<file path="config.mk">
export PLATFORM = ihp-sg13g2
export DESIGN_NAME = edge_event_arbiter_flat
export DESIGN_NICKNAME = d
export VERILOG_FILES = /design/src/rtl/edge_event_arbiter_pkg.sv /design/src/rtl/edge_event_arbiter_if.sv /design/src/rtl/edge_event_arbiter_event_capture.sv /design/src/rtl/edge_event_arbiter.sv /design/src/flat_wrapper.sv
export SDC_FILE = /design/constraint.sdc
export NUM_CORES = 1
export LEC_CHECK = 0
export BUFFER_PORTS_ARGS = -buffer_cell sg13g2_buf_2
export CAP_MARGIN = 20
export CORE_UTILIZATION = 30
export DETAILED_ROUTE_END_ITERATION = 7
export PLACE_DENSITY = 0.52
export REMOVE_ABC_BUFFERS = 1
export SYNTH_ARGS = -nofsm -noshare
export SYNTH_HDL_FRONTEND = slang
export SYNTH_SLANG_ARGS = --single-unit
export TNS_END_PERCENT = 30
</file>
<file path="constraint.sdc">
create_clock -name clk -period 1 [get_ports clk]
set_input_delay 0.05 -clock clk [delete_from_list [all_inputs] [get_ports clk]]
set_output_delay 0.05 -clock clk [all_outputs]
set_load 0.02 [all_outputs]
</file>
<file path="src/rtl/edge_event_arbiter_pkg.sv">
// Shared types and helpers for the edge event arbiter.
//   edge_sel_t  : which input transition counts as an event
//   arb_state_t : scheduler states
//   rr_pick     : round-robin search over an eligibility vector
package edge_event_pkg;

  typedef enum logic [1:0] {
    EDGE_RISE   = 2'd0,
    EDGE_FALL   = 2'd1,
    EDGE_EITHER = 2'd2
  } edge_sel_t;

  typedef enum logic {
    IDLE  = 1'b0,
    OFFER = 1'b1
  } arb_state_t;

  localparam int unsigned MAX_CHANNELS = 16;

  // First set bit of eligible at or above ptr, wrapping at n (n <= 16).
  // The wrap is an explicit subtract so non-power-of-two n works.
  // Returns 0 when nothing is eligible; callers gate on |eligible.
  function automatic logic [3:0] rr_pick(input logic [15:0]  eligible,
                                         input logic [3:0]   ptr,
                                         input int unsigned  n);
    logic [3:0]  pick;
    logic        found;
    int unsigned idx;
    pick  = '0;
    found = 1'b0;
    for (int unsigned i = 0; i < MAX_CHANNELS; i++) begin
      if (i < n) begin
        idx = 32'(ptr) + i;
        if (idx >= n) idx = idx - n;
        if (!found && eligible[idx[3:0]]) begin
          pick  = idx[3:0];
          found = 1'b1;
        end
      end
    end
    return pick;
  endfunction

endpackage

</file>
<file path="src/rtl/edge_event_arbiter_if.sv">
// Consumer handshake for the edge event arbiter.
//   o_valid : event offered (arbiter -> consumer)
//   o_chan  : index of offered channel
//   i_ready : consumer accepts the offered event
interface edge_event_arbiter_if #(
  parameter int CW = 2
);
  logic          o_valid;
  logic [CW-1:0] o_chan;
  logic          i_ready;

  modport master (output o_valid, output o_chan, input i_ready);
  modport slave  (input o_valid, input o_chan, output i_ready);
endinterface

</file>
<file path="src/rtl/edge_event_arbiter_event_capture.sv">
// Per-channel event capture: history register, edge select, pending and
// sticky overflow flops.
//   clk, reset  : clock, synchronous active-high reset
//   i_pulse     : level input for this channel
//   i_accept    : this channel's event is being accepted this cycle
//   i_ovf_clr   : clear the overflow flag
//   o_pending   : one event waiting
//   o_overflow  : an event arrived while one was already waiting
module event_capture
  import edge_event_pkg::*;
#(
  parameter edge_sel_t EDGE = EDGE_RISE,
  parameter logic      INIT = 1'b1
) (
  input  logic clk,
  input  logic reset,
  input  logic i_pulse,
  input  logic i_accept,
  input  logic i_ovf_clr,
  output logic o_pending,
  output logic o_overflow
);

  logic prev_q;
  logic pending_q, pending_d;
  logic overflow_q, overflow_d;
  logic edge_det;

  always_comb begin
    edge_det = 1'b0;
    case (EDGE)
      EDGE_RISE:   edge_det =  i_pulse & ~prev_q;
      EDGE_FALL:   edge_det = ~i_pulse &  prev_q;
      EDGE_EITHER: edge_det =  i_pulse ^  prev_q;
      default:     edge_det = 1'b0;
    endcase
  end

  // An edge in the accept cycle re-arms pending rather than overflowing.
  // Overflow set has priority over clear.
  always_comb begin
    pending_d  = edge_det | (pending_q & ~i_accept);
    overflow_d = (edge_det & pending_q & ~i_accept) | (overflow_q & ~i_ovf_clr);
  end

  always_ff @(posedge clk) begin
    if (reset) begin
      prev_q     <= INIT;
      pending_q  <= 1'b0;
      overflow_q <= 1'b0;
    end else begin
      prev_q     <= i_pulse;
      pending_q  <= pending_d;
      overflow_q <= overflow_d;
    end
  end

  assign o_pending  = pending_q;
  assign o_overflow = overflow_q;

endmodule

</file>
<file path="src/rtl/edge_event_arbiter.sv">
// Edge event arbiter: captures edges on CHANNELS status lines and offers
// them one at a time, round-robin, over a valid/ready handshake.
//   clk, reset  : clock, synchronous active-high reset
//   i_pulse     : level inputs, one per source
//   i_mask      : 1 = captured but not offered
//   evt         : handshake (o_valid, o_chan, i_ready)
//   o_pending   : per-channel pending flags
//   o_overflow  : sticky per-channel overflow flags
//   i_ovf_clr   : clears matching overflow bits
module edge_event_arbiter
  import edge_event_pkg::*;
#(
  parameter int        CHANNELS = 4,
  parameter edge_sel_t EDGE     = EDGE_RISE,
  parameter logic      INIT     = 1'b1,
  localparam int       CW       = (CHANNELS > 2) ? $clog2(CHANNELS) : 1
) (
  input  logic                    clk,
  input  logic                    reset,
  input  logic [CHANNELS-1:0]     i_pulse,
  input  logic [CHANNELS-1:0]     i_mask,
  edge_event_arbiter_if.master    evt,
  output logic [CHANNELS-1:0]     o_pending,
  output logic [CHANNELS-1:0]     o_overflow,
  input  logic [CHANNELS-1:0]     i_ovf_clr
);

  arb_state_t          state_q;
  logic                valid_q;
  logic [CW-1:0]       chan_q;
  logic [CW-1:0]       rr_ptr_q;
  logic [CHANNELS-1:0] pending;
  logic [CHANNELS-1:0] overflow;
  logic [CHANNELS-1:0] eligible;
  logic [CHANNELS-1:0] accept_vec;
  logic [15:0]         elig16;
  logic [3:0]          pick4;
  logic [CW-1:0]       pick_chan;
  logic [CW-1:0]       rr_ptr_d;
  logic                accept;

  for (genvar k = 0; k < CHANNELS; k++) begin : g_chan
    event_capture #(
      .EDGE (EDGE),
      .INIT (INIT)
    ) u_cap (
      .clk        (clk),
      .reset      (reset),
      .i_pulse    (i_pulse[k]),
      .i_accept   (accept_vec[k]),
      .i_ovf_clr  (i_ovf_clr[k]),
      .o_pending  (pending[k]),
      .o_overflow (overflow[k])
    );
  end

  assign accept   = (state_q == OFFER) & valid_q & evt.i_ready;
  assign eligible = pending & ~i_mask;

  always_comb begin
    accept_vec = '0;
    if (accept) accept_vec[chan_q] = 1'b1;
  end

  always_comb begin
    elig16                 = '0;
    elig16[CHANNELS-1:0]   = eligible;
    pick4                  = rr_pick(elig16, 4'(rr_ptr_q), CHANNELS);
    pick_chan              = pick4[CW-1:0];
    rr_ptr_d               = (chan_q == CW'(CHANNELS - 1)) ? '0 : chan_q + 1'b1;
  end

  // Mask is only consulted when choosing; an offer in flight is never retracted.
  always_ff @(posedge clk) begin
    if (reset) begin
      state_q  <= IDLE;
      valid_q  <= 1'b0;
      chan_q   <= '0;
      rr_ptr_q <= '0;
    end else begin
      case (state_q)
        IDLE: begin
          if (|eligible) begin
            chan_q  <= pick_chan;
            valid_q <= 1'b1;
            state_q <= OFFER;
          end
        end
        OFFER: begin
          if (accept) begin
            rr_ptr_q <= rr_ptr_d;
            valid_q  <= 1'b0;
            state_q  <= IDLE;
          end
        end
        default: begin
          state_q <= IDLE;
          valid_q <= 1'b0;
        end
      endcase
    end
  end

  assign evt.o_valid = valid_q;
  assign evt.o_chan  = chan_q;
  assign o_pending   = pending;
  assign o_overflow  = overflow;

endmodule
</file>
<file path="src/flat_wrapper.sv">
// flat-port wrapper written by rule: the top's interface ports become plain ports
module edge_event_arbiter_flat import edge_event_pkg::*;
#(
  parameter int        CHANNELS = 4,
  parameter edge_sel_t EDGE     = EDGE_RISE,
  parameter logic      INIT     = 1'b1,
  localparam int       CW       = (CHANNELS > 2) ? $clog2(CHANNELS) : 1
)
  (clk, reset, i_pulse, i_mask, o_pending, o_overflow, i_ovf_clr, evt_o_valid, evt_o_chan, evt_i_ready);
  edge_event_arbiter_if evt_i ();
  input  logic clk;
  input  logic reset;
  input  logic [CHANNELS-1:0] i_pulse;
  input  logic [CHANNELS-1:0] i_mask;
  output logic [CHANNELS-1:0] o_pending;
  output logic [CHANNELS-1:0] o_overflow;
  input  logic [CHANNELS-1:0] i_ovf_clr;
  output wire logic [$bits(evt_i.o_valid)-1:0] evt_o_valid;
  output wire logic [$bits(evt_i.o_chan)-1:0] evt_o_chan;
  input wire logic [$bits(evt_i.i_ready)-1:0] evt_i_ready;
  assign evt_o_valid = evt_i.o_valid;
  assign evt_o_chan = evt_i.o_chan;
  assign evt_i.i_ready = evt_i_ready;
  edge_event_arbiter #(.CHANNELS(CHANNELS), .EDGE(EDGE), .INIT(INIT)) u_core (.clk(clk), .reset(reset), .i_pulse(i_pulse), .i_mask(i_mask), .evt(evt_i), .o_pending(o_pending), .o_overflow(o_overflow), .i_ovf_clr(i_ovf_clr));
endmodule
</file>
After elaboration in Yosys (flattened, before gate mapping)
Cells that the tools add are included.
Widths: inputs -> output; s select.
{"block": "word_totals", "reg_bits": 18, "latch_bits": 0, "mem_bits_rw": 0, "mem_bits_ro": 0, "input_bits": 15, "word_cells": 122, "n_memories": 0}
{"block": "classes", "n_addsub": 8, "mul": 0, "n_div": 0, "magnitude_cmp": 10, "n_eq_ne": 3, "shift": 0, "n_mux": 29, "n_bitwise": 45, "n_reduce_logical": 11}
{"cell": "$ge 32x3->1 const B", "n": 3}
{"cell": "$and 1x1->1", "n": 22}
{"cell": "$lt 4x5->1 const B", "n": 4}
{"cell": "$mux 4", "n": 5}
{"cell": "$bmux 1 s4", "n": 4}
{"cell": "$not 1->1", "n": 13}
{"cell": "$mux 1", "n": 12}
{"cell": "$sub 4x3->4 const B", "n": 3}
{"cell": "$mux 2", "n": 5}
{"cell": "$or 1x1->1", "n": 8}
{"cell": "$add 2x2->3 const B", "n": 2}
{"cell": "$reduce_and 2->1", "n": 3}
{"cell": "$and 4x4->4", "n": 1}
{"cell": "$logic_and 1x1->1", "n": 4}
{"cell": "$not 4->4", "n": 1}
{"cell": "$pmux 1 s2", "n": 2}
{"cell": "$reduce_or 4->1", "n": 1}
{"cell": "$sub 2x3->4 const B", "n": 1}
{"cell": "$add 2x1->3 const B", "n": 1}
{"cell": "$ge 2x3->1 const B", "n": 1}
{"cell": "$logic_not 1->1", "n": 3}
{"cell": "$lt 2x3->1 const B", "n": 1}
{"cell": "$add 2x1->2 const B", "n": 1}
{"cell": "$demux 1 s2", "n": 1}
{"cell": "4 further kinds", "n": 4}

Depth between registers and ports, before layout
{"block": "logic_depth", "word_depth": 14, "mapped_depth": 4, "ltp_nobuf": 4}

Cells and area by module
From an unflattened synthesis, not the netlist that was laid out.
{"block": "hier_totals", "hier_cells": 110, "area_unflattened_um2": 1794.4}
{"mod": "edge_event_arbiter", "instances": 1, "cells_each": 66, "area_each_um2": 901.7, "seq_area_each_um2": 293.9}
{"mod": "event_capture", "instances": 4, "cells_each": 11, "area_each_um2": 223.2, "seq_area_each_um2": 147.0}

Least setup slack after synthesis
No wires, ideal clock.
{"block": "synth_path", "path_type": "register -> register", "start": "register u_core.valid_q, in the netlist u_core.evt.o_valid", "end": "register u_core.g_chan[0].u_cap.overflow_q", "arrival_ps": 672, "required_time_ps": 876, "slack_ps": 204, "stages_incl_launch_ff": 5, "n_path_buf": 0, "period_less_slack_ps": 796, "cell_sequence": "dfrbpq_1 > and3_1 > nand2b_1 > o21ai_1 > o21ai_1"}
{"block": "synth_via", "elab_chain_len": 6}
{"item": "from (decl)", "line": "edge_event_arbiter.sv:29", "source": "logic valid_q;"}
{"item": "from (signal assigned)", "line": "edge_event_arbiter.sv:77", "source": "valid_q <= 1'b0;"}
{"item": "from (signal assigned)", "line": "edge_event_arbiter.sv:85", "source": "valid_q <= 1'b1;"}
{"item": "from (signal assigned)", "line": "edge_event_arbiter.sv:92", "source": "valid_q <= 1'b0;"}
{"item": "$and 1x1->1 (2 in series)", "line": "edge_event_arbiter.sv:57", "source": "assign accept = (state_q == OFFER) & valid_q & evt.i_ready;"}
{"item": "$mux 4", "line": "edge_event_arbiter.sv:62", "source": "if (accept) accept_vec[chan_q] = 1'b1;"}
{"item": "$not 1->1", "line": "edge_event_arbiter_event_capture.sv:43", "source": "overflow_d = (edge_det & pending_q & ~i_accept) | (overflow_q & ~i_ovf_clr);"}
{"item": "$and 1x1->1", "line": "edge_event_arbiter_event_capture.sv:43"}
{"item": "$or 1x1->1", "line": "edge_event_arbiter_event_capture.sv:43"}
{"item": "to (signal assigned)", "line": "edge_event_arbiter_event_capture.sv:54", "source": "overflow_q <= overflow_d;"}
{"item": "to (decl)", "line": "edge_event_arbiter_event_capture.sv:26", "source": "logic overflow_q, overflow_d;"}
No other way between the ends.
A chain may end at the register's enable or synchronous reset.

Worst setup path in the final report
{"block": "layout_path", "start": "register u_core.g_chan[2].u_cap.pending_q", "end": "register u_core.chan_q[0], in the netlist u_core.evt.o_chan[0]"}
{"block": "layout_via", "elab_chain_len": 13, "elab_cells_between_ends": 24, "cone_classes": "15 x mux; 1 x bitwise; 8 x reduce/logical"}
{"item": "from (decl)", "line": "edge_event_arbiter_event_capture.sv:25", "source": "logic pending_q, pending_d;"}
{"item": "from (signal assigned)", "line": "edge_event_arbiter_event_capture.sv:53", "source": "pending_q <= pending_d;"}
{"item": "$and 4x4->4 *", "line": "edge_event_arbiter.sv:58", "source": "assign eligible = pending & ~i_mask;"}
{"item": "$bmux 1 s4", "line": "edge_event_arbiter_pkg.sv:35", "source": "if (!found && eligible[idx[3:0]]) begin"}
{"item": "$mux 1 (not written as such)", "line": "edge_event_arbiter_pkg.sv:35"}
{"item": "$mux 1", "line": "edge_event_arbiter_pkg.sv:35"}
{"item": "$logic_not 1->1", "line": "edge_event_arbiter_pkg.sv:35"}
{"item": "$logic_and 1x1->1", "line": "edge_event_arbiter_pkg.sv:35"}
{"item": "$mux 1", "line": "edge_event_arbiter_pkg.sv:35"}
{"item": "$logic_not 1->1", "line": "edge_event_arbiter_pkg.sv:35"}
{"item": "$logic_and 1x1->1", "line": "edge_event_arbiter_pkg.sv:35"}
{"item": "$mux 1", "line": "edge_event_arbiter_pkg.sv:35"}
{"item": "$logic_not 1->1", "line": "edge_event_arbiter_pkg.sv:35"}
{"item": "$logic_and 1x1->1", "line": "edge_event_arbiter_pkg.sv:35"}
{"item": "$mux 2", "line": "edge_event_arbiter_pkg.sv:35"}
{"item": "to (signal assigned)", "line": "edge_event_arbiter.sv:84", "source": "chan_q <= pick_chan;"}
{"item": "to (decl)", "line": "edge_event_arbiter.sv:30", "source": "logic [CW-1:0] chan_q;"}
Mark *: on every way between the ends. The rest lies on a longest branch, timed or not. The select of a mux whose other input is x is not followed.

==> out/qor.yml <==
grt_max_degree: 8
track_usage_pct: 3.95
seq_area_frac_synth_pct: 54.4
clk_path_buf_depth: 2
crit_fanout: 5
io_buffers: 25
yosysMostFrequentCell: "dfrbpq_1"
metal3_wirelength_um: 1460
p_leak_nw: 205
routed_wl_um: 3140
hold_buffers: 0
endpoint_kind: "flip-flop"
cts_tree: "built"
worstSetupStartpointType: "flip-flop"
synth_cell_types: 22
cp.arrival_ns: 0.94
r2r_setup_slack_ns: 0.11
crit_type: "flip-flop to flip-flop"
dp_slack_ns: 0.135
fin_skew_ns: 0.00151
antenna_found_initial: 0
dieArea_sq_um: 11800
final-max-slew-violation-count: 0
timing.fmax_mhz: 1130
synth.top_cell.area_share_pct: 54.4
status: "complete, no violations"
core_sq_um: 5240
cts-resized-gates: 0
clkLatencyLatePin_ns: 0.19
cts_made_buffers: 5
syn_inst: 99
r2r_cells: 4
worstPathRequired_ns: 1.05
min_period_over_period_pct: 88.6
final_area_sq_um: 2020
hold_class: "input port to flip-flop"
routabilityCongestion: 0.494
layout.nets: 158
synth.avg_cell_area_sq_um: 16.4
start_util_pct: 30.9
hold_viol: 0
fanout_violations: 0
taps: 0
setup-tns-final_ns: 0
layoutNonFillerInstCount: 143
synth_warnings: 1
antenna_cells: 0
grt_pass1_wl_um: 4840
r2r-end: "u_core.evt.o_chan[0]$_SDFFE_PP0P_"
synthTopCellsByCount: "dfrbpq_1, nand2b_1, a21oi_1, buf_1"
metal2Wirelength_um: 1630
drc: 0
path_clk_slew_ns: 0.04
die_h_um: 108
grt_pass1_vias: 757
routedWlPerCell_um: 22.0
p_per_area_nw_per_um2: 753
rows: 19
synthToLayoutAreaGrowth_pct: 24.5
cts_max_level: 2
min_path_cells: 2
postCtsSetupBuffers: 0
ys_seq_elements: 18
die_x_um: 108
dr.pass1.iters: 4
mappedNetlistArea_sq_um: 1620
cp_slowest_cell: "nand4_1"
rsz0062_at_grt: "false"
worstPathCellList: "nand2b_1, nand4_1, a21o_1, o21ai_1"
setup_ws_ns: 0.114
fin_crit_ns: 0.886
placed_cells: 136
clock-root-buffer: "buf_4"
dpl.hpwl_um: 2520
synth_area_leader_cell: "dfrbpq_1"
first_iter_violations: 35
tightest_slew_ns: 0.220
vias: 752
synth-main-ff-cell: "dfrbpq_1"
maxCapViolations: 0
min_from: "i_pulse[2]"
slowest_delay_ns: 0.23
clock-sinks: 18
whs_ns: 0.0389
drive_above_1_share_pct: 22.4
io_pins: 26
max_slew_margin_pct: 91.2
avgViaCountPerCell: 5.26
finalSetupViolCount: 0
ys_top_cells_by_area: "dfrbpq_1, nand2b_1, a21oi_1"
place_area_sq_um: 1930
grt.overflow.total: 0
peakVddDrop_uv: 2640
wl_metal4_um: 50
ant_nets: 0
r2r-start: "u_core.g_chan[2].u_cap.o_pending$_SDFF_PP0_"
holdPathEnd: "u_core.g_chan[2].u_cap.prev_q$_SDFF_PP1_"
[how the worst max path moves through the flow]
stage	slack, ns	cells after the start	startpoint	end
4_1_cts	0.11	4	u_core.g_chan[2].u_cap.o_pending$_SDFF_PP0_	u_core.evt.o_chan[0]$_SDFFE_PP0P_
6_report	0.11	4	u_core.g_chan[2].u_cap.o_pending$_SDFF_PP0_	u_core.evt.o_chan[0]$_SDFFE_PP0P_
3_5_place_dp	0.14	4	u_core.g_chan[2].u_cap.o_pending$_SDFF_PP0_	u_core.evt.o_chan[0]$_SDFFE_PP0P_
5_1_grt	0.05	4	u_core.state_q$_SDFF_PP0_	u_core.g_chan[0].u_cap.o_pending$_SDFF_PP0_
3_3_place_gp	0.15	4	u_core.g_chan[2].u_cap.o_pending$_SDFF_PP0_	u_core.evt.o_chan[0]$_SDFFE_PP0P_
2_1_floorplan	0.20	4	u_core.evt.o_valid$_SDFFE_PP0P_	u_core.g_chan[0].u_cap.o_overflow$_SDFF_PP0_
[kinds of logic after synthesis]
family / count (synthesis) / synth area share, %
flip-flops: 18 / 54.4
other: 1 / 0.448
buffers and inverters: 15 / 6.16
XOR/XNOR: 1 / 0.896
AO/OA/AOI/OAI: 22 / 13.7
AND/OR/NAND/NOR: 42 / 24.4
[metrics by stage]
step                util (%)  total power [mW]
floorplan                  -              1.10
global placement        36.9              1.16
detailed placement      36.9              1.16
CTS                     38.5              1.53
global route            38.5              1.58
finish                  38.5              1.52
[power by group]
group	switching [mW]	internal, mW
combinational	0.0664	0.0605
clock	0.178	0.190
sequential	0.0223	1.00
total	0.267	1.25
[state kept, by name, summed over array words and instances (netlist names)]
| signal | cells |
|---|---|
| u_core.evt.o_valid | 1 |
| u_core.g_chan.u_cap.prev_q | 4 |
| u_core.g_chan.u_cap.o_overflow | 4 |
| u_core.rr_ptr_q | 2 |
| u_core.g_chan.u_cap.o_pending | 4 |
| u_core.state_q | 1 |
| u_core.evt.o_chan | 2 |
[cells in the final DEF, fill, tap and decap left out, drive strengths merged]
master / count
nor2b: 4
or2: 6
nand4: 3
xor2: 1
a21o: 2
or3: 1
inv: 7
tiehi: 18
and2: 1
nand3: 1
nor2: 4
o21ai: 6
buf: 35
and3: 1
a221oi: 2
dfrbpq: 18
nor3: 5
a21oi: 10
a22oi: 2
nand2b: 15
nand2: 1
[cell type report]
| type | count | area (sq um) |
|---|---|---|
| inverters | 5 | 27.2 |
| repair buffers | 30 | 263 |
| flip-flops and latches | 18 | 882 |
| multi-input cells | 65 | 631 |
| fillers | 354 | 3220 |
| clock inverters | 2 | 10.9 |
| tie cells | 18 | 131 |
| clock buffers | 5 | 72.6 |
[layer usage]
layer	share of wire, %	up-vias	global-route usage [%]
Metal2	52	323	9.43
Metal4	1.6	0	0
Metal3	47	19	6.71
Metal1	-	410	-
Metal5	0	-	0
[worst max-delay path: cells and delay by family, from the launching register on]
family	cells	cell delay, ns
flip-flops	1	0.21
AO/OA/AOI/OAI	2	0.22
AND/OR/NAND/NOR	2	0.31
No activity file was read; power rests on OpenSTA's default activity.
